[src/rtl/cpu_defs_pkg.sv]
// Shared decode definitions: opcode/funct constants, ALU, ALU-source and
// register-destination codes, and the packed control bundle.
package cpu_defs_pkg;

    // Primary opcodes (instr[31:26])
    localparam logic [5:0] OP_RTYPE = 6'h00;
    localparam logic [5:0] OP_J     = 6'h02;
    localparam logic [5:0] OP_JAL   = 6'h03;
    localparam logic [5:0] OP_BEQ   = 6'h04;
    localparam logic [5:0] OP_BNE   = 6'h05;
    localparam logic [5:0] OP_ADDI  = 6'h08;
    localparam logic [5:0] OP_ADDIU = 6'h09;
    localparam logic [5:0] OP_SLTI  = 6'h0A;
    localparam logic [5:0] OP_LW    = 6'h23;
    localparam logic [5:0] OP_SW    = 6'h2B;

    // R-type function codes (instr[5:0])
    localparam logic [5:0] FN_JR   = 6'h08;
    localparam logic [5:0] FN_ADD  = 6'h20;
    localparam logic [5:0] FN_ADDU = 6'h21;
    localparam logic [5:0] FN_SUB  = 6'h22;
    localparam logic [5:0] FN_SUBU = 6'h23;
    localparam logic [5:0] FN_SLT  = 6'h2A;

    // Native ALU code width inside the bundle; the top widens it to ALUCTRL_W
    localparam int ALU_W = 3;
    localparam logic [ALU_W-1:0] ALU_ADD = 3'd0;
    localparam logic [ALU_W-1:0] ALU_SUB = 3'd1;
    localparam logic [ALU_W-1:0] ALU_SLT = 3'd3;

    localparam logic [1:0] ALUSRC_IMM = 2'd0;
    localparam logic [1:0] ALUSRC_PC  = 2'd1;
    localparam logic [1:0] ALUSRC_DB  = 2'd2;

    localparam logic [1:0] REGDST_RT = 2'd0;
    localparam logic [1:0] REGDST_RD = 2'd1;
    localparam logic [1:0] REGDST_RA = 2'd2;

    typedef struct packed {
        logic [1:0]       regDst;
        logic             extMethod;
        logic             regWr;
        logic [1:0]       aluSrc;
        logic             branch;
        logic             jump;
        logic             jumpReg;
        logic             invZero;
        logic             memWr;
        logic             memToReg;
        logic [ALU_W-1:0] aluCntrl;
    } ctrl_t;

    localparam ctrl_t CTRL_NONE = '0;

    // rs is a source operand for everything except the absolute jumps
    function automatic logic readsRs(input logic [5:0] op);
        return !(op == OP_J || op == OP_JAL);
    endfunction

    // rt is a source operand only for R-type, compare-branches and stores
    function automatic logic readsRt(input logic [5:0] op);
        return (op == OP_RTYPE) || (op == OP_BEQ) || (op == OP_BNE) || (op == OP_SW);
    endfunction

endpackage

[src/rtl/pipelined_instr_decoder_decode_lut.sv]
// Combinational opcode/funct lookup: instruction word -> control bundle.
module decode_lut
    import cpu_defs_pkg::*;
(
    input  logic [31:0] instr,
    output ctrl_t       ctrl,
    output logic        illegal
);

    logic [5:0] op;
    logic [5:0] funct;
    logic       unusedFields;

    assign op           = instr[31:26];
    assign funct        = instr[5:0];
    assign unusedFields = ^instr[25:6];

    // Table decode; unsupported encodings leave every control flag at zero
    always_comb begin
        ctrl    = CTRL_NONE;
        illegal = 1'b0;
        case (op)
            OP_RTYPE: begin
                case (funct)
                    FN_ADD, FN_ADDU: begin
                        ctrl.regDst   = REGDST_RD;
                        ctrl.regWr    = 1'b1;
                        ctrl.aluSrc   = ALUSRC_DB;
                        ctrl.aluCntrl = ALU_ADD;
                    end
                    FN_SUB, FN_SUBU: begin
                        ctrl.regDst   = REGDST_RD;
                        ctrl.regWr    = 1'b1;
                        ctrl.aluSrc   = ALUSRC_DB;
                        ctrl.aluCntrl = ALU_SUB;
                    end
                    FN_SLT: begin
                        ctrl.regDst   = REGDST_RD;
                        ctrl.regWr    = 1'b1;
                        ctrl.aluSrc   = ALUSRC_DB;
                        ctrl.aluCntrl = ALU_SLT;
                    end
                    FN_JR: begin
                        ctrl.jumpReg = 1'b1;
                    end
                    default: illegal = 1'b1;
                endcase
            end
            OP_ADDI, OP_ADDIU: begin
                ctrl.regDst   = REGDST_RT;
                ctrl.regWr    = 1'b1;
                ctrl.aluSrc   = ALUSRC_IMM;
                ctrl.aluCntrl = ALU_ADD;
            end
            OP_SLTI: begin
                ctrl.regDst   = REGDST_RT;
                ctrl.regWr    = 1'b1;
                ctrl.aluSrc   = ALUSRC_IMM;
                ctrl.aluCntrl = ALU_SLT;
            end
            OP_BEQ: begin
                ctrl.branch   = 1'b1;
                ctrl.aluSrc   = ALUSRC_IMM;
                ctrl.aluCntrl = ALU_SUB;
            end
            OP_BNE: begin
                ctrl.branch   = 1'b1;
                ctrl.invZero  = 1'b1;
                ctrl.aluSrc   = ALUSRC_IMM;
                ctrl.aluCntrl = ALU_SUB;
            end
            OP_LW: begin
                ctrl.regDst   = REGDST_RT;
                ctrl.regWr    = 1'b1;
                ctrl.memToReg = 1'b1;
                ctrl.aluSrc   = ALUSRC_IMM;
                ctrl.aluCntrl = ALU_ADD;
            end
            OP_SW: begin
                ctrl.memWr    = 1'b1;
                ctrl.aluSrc   = ALUSRC_IMM;
                ctrl.aluCntrl = ALU_ADD;
            end
            OP_J: begin
                ctrl.jump = 1'b1;
            end
            OP_JAL: begin
                ctrl.jump     = 1'b1;
                ctrl.regWr    = 1'b1;
                ctrl.regDst   = REGDST_RA;
                ctrl.aluSrc   = ALUSRC_PC;
                ctrl.aluCntrl = ALU_ADD;
            end
            default: illegal = 1'b1;
        endcase
    end

endmodule

[src/rtl/pipelined_instr_decoder.sv]
// Registered MIPS decode stage with valid/ready handshake on both sides,
// load-use interlock and sticky illegal-encoding flag.
module pipelined_instr_decoder
    import cpu_defs_pkg::*;
#(
    parameter int REG_ADDR_W   = 5,
    parameter int ALUCTRL_W    = 3,
    parameter int LOAD_USE_GAP = 1,
    parameter int HAZARD_EN    = 1
) (
    input  logic                  clk,
    input  logic                  reset,
    input  logic                  in_valid,
    output logic                  in_ready,
    input  logic [31:0]           in_instr,
    output logic                  out_valid,
    input  logic                  out_ready,
    output logic [1:0]            reg_dst,
    output logic                  ext_method,
    output logic                  reg_wr,
    output logic [1:0]            alu_src,
    output logic                  branch,
    output logic                  jump,
    output logic                  jump_reg,
    output logic                  inv_zero,
    output logic                  mem_wr,
    output logic                  mem_to_reg,
    output logic [ALUCTRL_W-1:0]  alu_cntrl,
    output logic [REG_ADDR_W-1:0] rs,
    output logic [REG_ADDR_W-1:0] rt,
    output logic [REG_ADDR_W-1:0] wr_reg,
    output logic [15:0]           imm16,
    output logic [25:0]           jtarget,
    output logic                  illegal,
    output logic                  illegal_seen,
    output logic                  stall
);

    localparam int CNT_W = (LOAD_USE_GAP > 0) ? $clog2(LOAD_USE_GAP + 1) : 1;
    localparam logic [REG_ADDR_W-1:0] RA_REG = REG_ADDR_W'(31);

    logic [5:0]            inOp;
    logic [REG_ADDR_W-1:0] inRs;
    logic [REG_ADDR_W-1:0] inRt;
    logic [REG_ADDR_W-1:0] inRd;
    logic [REG_ADDR_W-1:0] wrRegNext;
    ctrl_t                 decCtrl;
    ctrl_t                 ctrlNext;
    logic                  decIllegal;
    logic                  stallInt;
    logic                  xferIn;

    ctrl_t                 ctrlReg;
    logic                  illegalReg;
    logic                  outValidReg;
    logic                  illegalSeenReg;
    logic [REG_ADDR_W-1:0] rsReg;
    logic [REG_ADDR_W-1:0] rtReg;
    logic [REG_ADDR_W-1:0] wrRegReg;
    logic [15:0]           imm16Reg;
    logic [25:0]           jtargetReg;

    assign inOp = in_instr[31:26];
    assign inRs = REG_ADDR_W'(in_instr[25:21]);
    assign inRt = REG_ADDR_W'(in_instr[20:16]);
    assign inRd = REG_ADDR_W'(in_instr[15:11]);

    decode_lut uDecode (
        .instr   (in_instr),
        .ctrl    (decCtrl),
        .illegal (decIllegal)
    );

    // Resolve the destination register and suppress writes to $0
    always_comb begin
        wrRegNext = inRt;
        case (decCtrl.regDst)
            REGDST_RD: wrRegNext = inRd;
            REGDST_RA: wrRegNext = RA_REG;
            default:   wrRegNext = inRt;
        endcase
        ctrlNext       = decCtrl;
        ctrlNext.regWr = decCtrl.regWr & (wrRegNext != '0);
    end

    assign in_ready = (~outValidReg | out_ready) & ~stallInt;
    assign xferIn   = in_valid & in_ready;
    assign stall    = stallInt;

    generate
        if (HAZARD_EN != 0 && LOAD_USE_GAP > 0) begin : g_hazard
            logic [CNT_W-1:0]      stallCntReg;
            logic [REG_ADDR_W-1:0] ldRegReg;
            logic                  rsHit;
            logic                  rtHit;

            assign rsHit    = readsRs(inOp) && (inRs != '0) && (inRs == ldRegReg);
            assign rtHit    = readsRt(inOp) && (inRt != '0) && (inRt == ldRegReg);
            assign stallInt = in_valid && (stallCntReg != '0) && (rsHit || rtHit);

            // Arm the interlock on a lw issue; count down only while downstream drains
            always_ff @(posedge clk) begin
                if (reset) begin
                    stallCntReg <= '0;
                    ldRegReg    <= '0;
                end else if (xferIn && inOp == OP_LW && wrRegNext != '0) begin
                    stallCntReg <= CNT_W'(LOAD_USE_GAP);
                    ldRegReg    <= wrRegNext;
                end else if (out_ready && stallCntReg != '0) begin
                    stallCntReg <= stallCntReg - 1'b1;
                end
            end
        end else begin : g_noHazard
            logic unusedHazardOp;
            assign unusedHazardOp = ^inOp;
            assign stallInt       = 1'b0;
        end
    endgenerate

    // Output register: load on transfer, drop valid once the bundle is consumed
    always_ff @(posedge clk) begin
        if (reset) begin
            outValidReg <= 1'b0;
            ctrlReg     <= CTRL_NONE;
            illegalReg  <= 1'b0;
            rsReg       <= '0;
            rtReg       <= '0;
            wrRegReg    <= '0;
            imm16Reg    <= '0;
            jtargetReg  <= '0;
        end else if (xferIn) begin
            outValidReg <= 1'b1;
            ctrlReg     <= ctrlNext;
            illegalReg  <= decIllegal;
            rsReg       <= inRs;
            rtReg       <= inRt;
            wrRegReg    <= wrRegNext;
            imm16Reg    <= in_instr[15:0];
            jtargetReg  <= in_instr[25:0];
        end else if (out_ready) begin
            outValidReg <= 1'b0;
        end
    end

    // Sticky flag: any illegal bundle issued since reset
    always_ff @(posedge clk) begin
        if (reset) begin
            illegalSeenReg <= 1'b0;
        end else if (xferIn && decIllegal) begin
            illegalSeenReg <= 1'b1;
        end
    end

    assign out_valid    = outValidReg;
    assign reg_dst      = ctrlReg.regDst;
    assign ext_method   = ctrlReg.extMethod;
    assign reg_wr       = ctrlReg.regWr;
    assign alu_src      = ctrlReg.aluSrc;
    assign branch       = ctrlReg.branch;
    assign jump         = ctrlReg.jump;
    assign jump_reg     = ctrlReg.jumpReg;
    assign inv_zero     = ctrlReg.invZero;
    assign mem_wr       = ctrlReg.memWr;
    assign mem_to_reg   = ctrlReg.memToReg;
    assign alu_cntrl    = ALUCTRL_W'(ctrlReg.aluCntrl);
    assign rs           = rsReg;
    assign rt           = rtReg;
    assign wr_reg       = wrRegReg;
    assign imm16        = imm16Reg;
    assign jtarget      = jtargetReg;
    assign illegal      = illegalReg;
    assign illegal_seen = illegalSeenReg;

endmodule

[config.mk]
export PLATFORM = asap7
export DESIGN_NAME = pipelined_instr_decoder
export DESIGN_NICKNAME = d
export VERILOG_FILES = /design/src/rtl/cpu_defs_pkg.sv /design/src/rtl/pipelined_instr_decoder_decode_lut.sv /design/src/rtl/pipelined_instr_decoder.sv
export SDC_FILE = /design/constraint.sdc
export NUM_CORES = 1
export LEC_CHECK = 0
export BUFFER_PORTS_ARGS = -buffer_cell BUFx2_ASAP7_75t_R
export CORE_UTILIZATION = 45
export CORNER = TC
export CTS_CLUSTER_SIZE = 8
export DETAILED_ROUTE_END_ITERATION = 6
export MAX_ROUTING_LAYER = M5
export PLACE_DENSITY = 0.75
export SLEW_MARGIN = 20
export SYNTH_ARGS = -nofsm -noshare
export SYNTH_HDL_FRONTEND = slang
export SYNTH_HIERARCHICAL = 1
export SYNTH_MINIMUM_KEEP_SIZE = 0
export SYNTH_SLANG_ARGS = --single-unit
[constraint.sdc]
# times in ps, capacitances in fF
create_clock -name clk -period 380 [get_ports clk]
set_clock_uncertainty 10 [all_clocks]
set_input_delay 38 -clock clk [delete_from_list [all_inputs] [get_ports clk]]
set_output_delay 38 -clock clk [all_outputs]
set_load 5 [all_outputs]
==> key figures, run 1 <==
Outcome
  • Status: finished, final reports clean

Global route
  • First-pass GRT wire length: 1537 um
  • Largest net degree at the start of global routing: 45
  • Overall Global Routing Usage: 10.26%
  • Vias in the first global route: 3,376
  • Global route overflow: 0

Clocking
  • PostCTS Resize Cnt: 0
  • CTS clock-pin slew for the worst setup and hold paths: 52 ps
  • H-tree Lvls: 2
  • Root buffer cell: BUFx2
  • CTS buffer count: 5
  • Clock Path Buffers: 2
  • Clock sink count: 55
  • TritonCTS clock tree: done
  • Clock latency on the worst-skew pair: 62 ps

Power
  • VDD IR-drop max: 2.240 mV
  • Power per cell area: 7179 nW/um^2
  • LEAKAGE: 47.02 nW

Layout
  • Commonest non-fill, non-tap cells in the layout: 145 x BUFx2, 73 x INVx1, 55 x DFFHQNx1, 51 x NAND2x1, 48 x OA211x2
  • # diodes: 0
  • P&R area growth vs syn: 23.43%
  • Share of layout cells above drive strength 1: 49.29%
  • Commonest non-fill, non-tap cell in the layout: BUFx2
  • Final nets: 530
  • Max reg flops: 15

Hold path
  • Hold Crit Start: in_instr[9]
  • Worst min path class: in -> reg

Die
  • # rows: 36
  • Die width: 11.99 um
  • Placeable Area: 96.58 sq um
  • Die area: 143.8 sq um
  • Die height: 11.99 um
  • # IOs: 113
  • Initial Util: 46.51%

Setup path
  • CP endpoint kind: output port
  • FF-to-FF setup slack: 29 ps
  • Startpoint Class: flop
  • Critical Path Fanout Max: 3
  • Worst Path Arrival: 306 ps
  • Worst r2r src: g_hazard.ldRegReg[4]
  • Critical Path RT: 332 ps
  • Critical Path Source: g_hazard.ldRegReg[4]
  • CP Class: reg -> out

Placed design
  • Placer congestion estimate: 0.6177
  • Post-placement setup slack: 3.386 ps
  • Post-DP HPWL: 727.5 um
  • Port-buffer cells: 112

STA
  • Final Max Slew Viols: 0
  • Minimum clock period: 353.8 ps
  • Final Hold Viols: 0
  • Slew margin rel.: 75.99%
  • Worst hold slack: 6.383 ps
  • Unrepaired setup endpoints after global routing: no
  • Fin crit share: 93.11%
  • Final setup margin: 26.19 ps
  • Setup-failing EPs final: 0
  • Worst-margin pin slew: 76.84 ps
  • Fin Setup TNS: 0 ps
  • Peak Freq: 2826 MHz

Synth
  • Sequential element share of the synthesized area: 35.70%
  • Asr flop ratio synth: 0%
  • Ys flop type: DFFHQNx1
  • Mapped Avg Cell Area: 0.1170 sq um
  • Yosys cell types: 31
  • Post-Syn Area: 44.92 sq um
  • Count of warnings emitted by yosys: 33
  • Synthesized flop and latch total: 55
  • Syn Inst Count: 384

Routing
  • Vias: 3,555
  • DRC marker count from the first detailed-route iteration: 103
  • # DRC: 0
  • Mean routed wirelength per cell: 1.667 um
  • Routed WL: 945 um
  • Post-route ant nets: 0
  • Drt via density: 6.270
  • 1st-pass router iterations: 4

Flow run
  • # Max-Cap Violations: 0
-- area by class of cell --
type / count / area (sq um)
Fill cell: 519 / 41.13
Multi-Input combinational cell: 202 / 21.55
Sequential cell: 55 / 16.04
Timing Repair Buffer: 154 / 11.66
Inverter: 74 / 3.251
Tap cell: 72 / 2.100
Clock buffer: 7 / 0.6853
Tie cell: 2 / 0.08748
Clock inverter: 1 / 0.07290
-- routing by layer --
metal	vias to the layer above	routed length [um]	global-route usage, %	share of wire, %
M5	0	49	2.862	5.2
M6	0	0	-	0
M4	72	66	2.335	7.0
M7	-	0	-	0
M3	237	456	16.11	48
M2	1796	373	17.05	39
M1	1450	-	-	-
-- cell usage after synthesis, drive strengths merged (5+ instances only) --
| cell | instances | area share, % |
|---|---|---|
| INV | 74 | 7.2 |
| DFFHQN | 55 | 36 |
| BUF | 52 | 9.0 |
| NAND2 | 51 | 9.9 |
| OA211 | 48 | 12 |
| NOR2 | 12 | 2.3 |
| OAI21 | 10 | 2.6 |
| XOR2 | 10 | 3.6 |
| AND2 | 9 | 1.8 |
| OR3 | 9 | 1.8 |
| AO21 | 7 | 1.4 |
| OR4 | 6 | 1.4 |
| AND4 | 5 | 1.1 |
| AND5 | 5 | 1.3 |
| OR5 | 5 | 1.3 |
-- final timing paths --
check / cells after the start / to
hold reg to reg: 2 / illegal_seen
setup reg to reg: 8 / rt[0]
setup / recovery: 6 / in_ready
hold / removal: 3 / imm16[9]
-- kinds of logic (layout without fill, tap and decap cells) --
| family | after synthesis | in the layout | share of synthesized area (%) |
|---|---|---|---|
| other | 1 | 2 | 0.09737 |
| AO/OA/AOI/OAI | 81 | 81 | 21.45 |
| AND/OR/NAND/NOR | 111 | 111 | 22.95 |
| XOR/XNOR | 10 | 10 | 3.570 |
| buffers and inverters | 126 | 236 | 16.23 |
| flip-flops | 55 | 55 | 35.70 |
-- worst max-delay path, stage by stage, from the launching register on --
cell and delay [ps]:
DFFHQNx1 74, XOR2x2 40, AND5x1 40, OA211x2 29
OR2x2 23, AOI21x1 9, BUFx2 28
-- through the flow --
stage               utilization, %  instance area (sq um)  std cells  total power, W
floorplan                        -                  44.96        385       0.0002876
global placement             54.51                  52.65        531       0.0003159
CTS                          57.26                  55.30        565       0.0004003
global route                 57.41                  55.45        567       0.0004098
finish                       57.41                  55.45        567       0.0003980
detailed placement           54.51                  52.65        531       0.0003168
-- report_power, final --
part | internal, W | leakage (nW) | switching [W] | total (W)
Combinational | 0.0000501 | 33.7 | 0.0000725 | 0.000123
Sequential | 0.000183 | 12.4 | 0.00000814 | 0.000191
Clock | 0.0000304 | 0.861 | 0.0000540 | 0.0000844
Total | 0.000263 | 47.0 | 0.000135 | 0.000398
-- timing repair --
action	4_1_cts	5_1_grt
endpoints found under the setup margin	0	0
setup buffers	0	0
endpoints found under the hold margin	28	2
hold buffers	26	2
(Power assumes the default switching activity.)
==> run 2, diff against run 1 <==
--- a/config.mk
+++ b/config.mk
@@ -5,13 +5,14 @@
 export SDC_FILE = /design/constraint.sdc
 export NUM_CORES = 1
 export LEC_CHECK = 0
+export ABC_AREA = 1
 export BUFFER_PORTS_ARGS = -buffer_cell BUFx2_ASAP7_75t_R
 export CORE_UTILIZATION = 45
 export CORNER = TC
 export CTS_CLUSTER_SIZE = 8
 export DETAILED_ROUTE_END_ITERATION = 6
 export MAX_ROUTING_LAYER = M5
-export PLACE_DENSITY = 0.75
+export PLACE_DENSITY = 0.73
 export SLEW_MARGIN = 20
 export SYNTH_ARGS = -nofsm -noshare
 export SYNTH_HDL_FRONTEND = slang
==> constraint.sdc (replaced) <==
# times in ps, capacitances in fF
create_clock -name clk -period 450 [get_ports clk]
set_clock_uncertainty 10 [all_clocks]
set_input_delay 45 -clock clk [delete_from_list [all_inputs] [get_ports clk]]
set_output_delay 45 -clock clk [all_outputs]
set_load 5 [all_outputs]
==> run 2 against run 1 <==
Against the previous run:
- setup slack improved by 69 ps
- final cell count up 6.2%
- via count decreased by 2.8%
- core utilization decreased by 3.9 points
- count of clock-buffer cells in the layout is 1 lower
- combinational power fell by 7%
- non-clock buffer count fell by 24
- die area is 11% higher
- sequential share of layout area down 2.0 points
- synthesized cell count grew 12%
- worst hold slack got worse by 2.8 ps
- clock power shrank 26%
- critical endpoint is now reg_dst[0]
==> key figures, run 2 <==
Clocking
  • CTS clock-pin slew for the worst setup and hold paths: 52 ps
  • Hold-fix buffers, CTS: 16
  • TritonCTS clock tree: done
  • H-tree Lvls: 2
  • Clock latency on the worst-skew pair: 60 ps
  • Post-CTS setup buffers: 0
  • Clock sink count: 55
  • PostCTS Resize Cnt: 0
  • Root buffer cell: BUFx2
  • CTS buffer count: 5
  • Clock Path Buffers: 2

Routing
  • Vias: 3,456
  • DR WL M3: 431 um
  • 1st-pass router iterations: 3
  • DRC marker count from the first detailed-route iteration: 36
  • Routed WL: 967 um
  • M2 wire length: 393 um
  • # DRC: 0
  • Mean routed wirelength per cell: 1.606 um
  • Drt via density: 5.741
  • Post-route ant nets: 0
  • M4 wire length: 101 um

Die
  • # IOs: 113
  • Die height: 12.62 um
  • Placeable Area: 111.5 sq um
  • # rows: 39
  • Initial Util: 45.55%
  • Die area: 159.3 sq um
  • Die width: 12.62 um

Synth
  • Asr flop ratio synth: 0%
  • Ys flop type: DFFHQNx1
  • Yosys top cell area share: 31.59%
  • Count of warnings emitted by yosys: 33
  • Synth cell count leaders: 92 x INVx1, 55 x DFFHQNx1, 47 x AOI21x1
  • Yosys cell types: 36
  • Syn Inst Count: 430
  • Synth area leaders: DFFHQNx1 32%, AOI21x1 11%, OAI21x1 8.5%
  • Mapped Avg Cell Area: 0.1181 sq um
  • Sequential element share of the synthesized area: 31.59%
  • Synthesized flop and latch total: 55
  • Post-synth top area cell: DFFHQNx1
  • Count leader, synth: INVx1
  • Post-Syn Area: 50.77 sq um

Power
  • VDD IR-drop max: 2.020 mV
  • LEAKAGE: 45.79 nW
  • Total power: 0.0003380 W
  • Power per cell area: 5668 nW/um^2

Setup path
  • Slowest CP cell: DFFHQNx1
  • Startpoint Class: flop
  • Crit path buffers/inverters: 0
  • Worst Path Arrival: 395 ps
  • Top delay family on crit path: simple AND/OR/NAND/NOR gates
  • Largest stage delay, worst path: 73 ps
  • CP Class: reg -> reg
  • Critical Path Fanout Max: 34
  • Critical path, cell by cell: XOR2x2 -> NAND2x1 -> NOR2x1 -> NAND3x1 -> AOI21x1 -> NOR3x2 -> AO21x2 -> NOR2x2
  • CP endpoint kind: flop
  • Critical Path RT: 489 ps

Global route
  • M2 Track Usage GR: 16.72%
  • Largest net degree at the start of global routing: 70
  • First-pass GRT wire length: 1591 um
  • Overall Global Routing Usage: 9.768%
  • GR peak layer: M2
  • Global-route M3 utilization: 14.24%
  • GR Util M4: 3.305%
  • Global route overflow: 0
  • Vias in the first global route: 3,534

Placed design
  • DP Area: 57.88 sq um
  • Port-buffer cells: 112
  • Post-placement setup slack: 44.49 ps
  • Placer congestion estimate: 0.6386
  • Post-DP HPWL: 784.1 um

Layout
  • Final nets: 559
  • P&R area growth vs syn: 17.46%
  • Share of layout cells above drive strength 1: 35.31%
  • Design Area, Final: 59.63 sq um
  • Commonest non-fill, non-tap cell in the layout: BUFx2
  • # diodes: 0
  • # fillers: 593
  • Max reg flops: 15
  • Commonest non-fill, non-tap cells in the layout: 134 x BUFx2, 91 x INVx1, 55 x DFFHQNx1, 47 x AOI21x1, 45 x NOR2x1

STA
  • Fin Setup TNS: 0 ps
  • Final Hold Viols: 0
  • Worst hold slack: 3.580 ps
  • Unrepaired setup endpoints after global routing: no
  • Final Max Slew Viols: 0
  • Fin crit share: 78.95%
  • Final setup margin: 94.74 ps
  • Worst-margin pin slew: 167.3 ps
  • Peak Freq: 2815 MHz
  • Minimum clock period: 355.3 ps
  • Slew margin rel.: 47.72%
  • Setup-failing EPs final: 0

Outcome
  • Status: finished, final reports clean

Hold path
  • Worst min path class: in -> reg

Flow run
  • # Max-Cap Violations: 0
## run 2: cell count changes in the layout (fill, tap and decap cells not counted), sizes merged, moves of 24 or more
cell and change:
AOI21 +43, BUF -25, INV +24, NAND2 -29, NOR2 +47, OA211 -48, OAI21 +27
## run 2: final timing paths
check	endpoint	startpoint	slack, ps	cells after the start
worst min-delay path	imm16[11]	in_instr[11]	4	4
worst max-delay path	reg_dst[0]	g_hazard.ldRegReg[3]	95	8
worst min register to register	ext_method	ext_method	41	1
worst max register to register	reg_dst[0]	g_hazard.ldRegReg[3]	95	8
## run 2: tightest hold or removal path, cell delays in order
cell	delay [ps]
BUFx2	15
INVx1	10
AO21x1	19
NOR2x1	9
## run 2: cell families after synthesis
logic type	share of synthesized area, %
buffers and inverters	15.77
AND/OR/NAND/NOR	25.07
AO/OA/AOI/OAI	24.01
flip-flops	31.59
XOR/XNOR	3.475
other	0.08616
## run 2: per-layer routing
layer	up-vias	share of wire [%]
M7	-	0
M1	1471	-
M2	1754	41
M3	183	45
M5	0	4.2
M4	48	10
M6	0	0
## run 2: stage by stage
| stage | std cells | utilization [%] |
|---|---|---|
| after floorplan | 431 | - |
| after global placement | 578 | 51.94 |
| after detailed placement | 578 | 51.94 |
| after CTS | 602 | 53.51 |
| after global routing | 602 | 53.51 |
| final | 602 | 53.51 |
## run 2: cell type report
type                    count  area [sq um]  share of cell area, %
clock buffers               6        0.4374                 0.7335
clock inverters             2        0.1458                 0.2445
inverters                  97         4.345                  7.286
multi-input cells         232         26.68                  44.74
flip-flops and latches     55         16.04                  26.89
well taps                  78         2.274                  3.814
tie cells                   2       0.08748                 0.1467
repair buffers            130         9.623                  16.14
## run 2: report_power, final
group / internal (W) / total (W) / switching [W]
clock: 0.0000156 / 0.0000626 / 0.0000470
combinational: 0.0000382 / 0.000115 / 0.0000764
sequential: 0.000155 / 0.000161 / 0.00000615
total: 0.000208 / 0.000338 / 0.000130
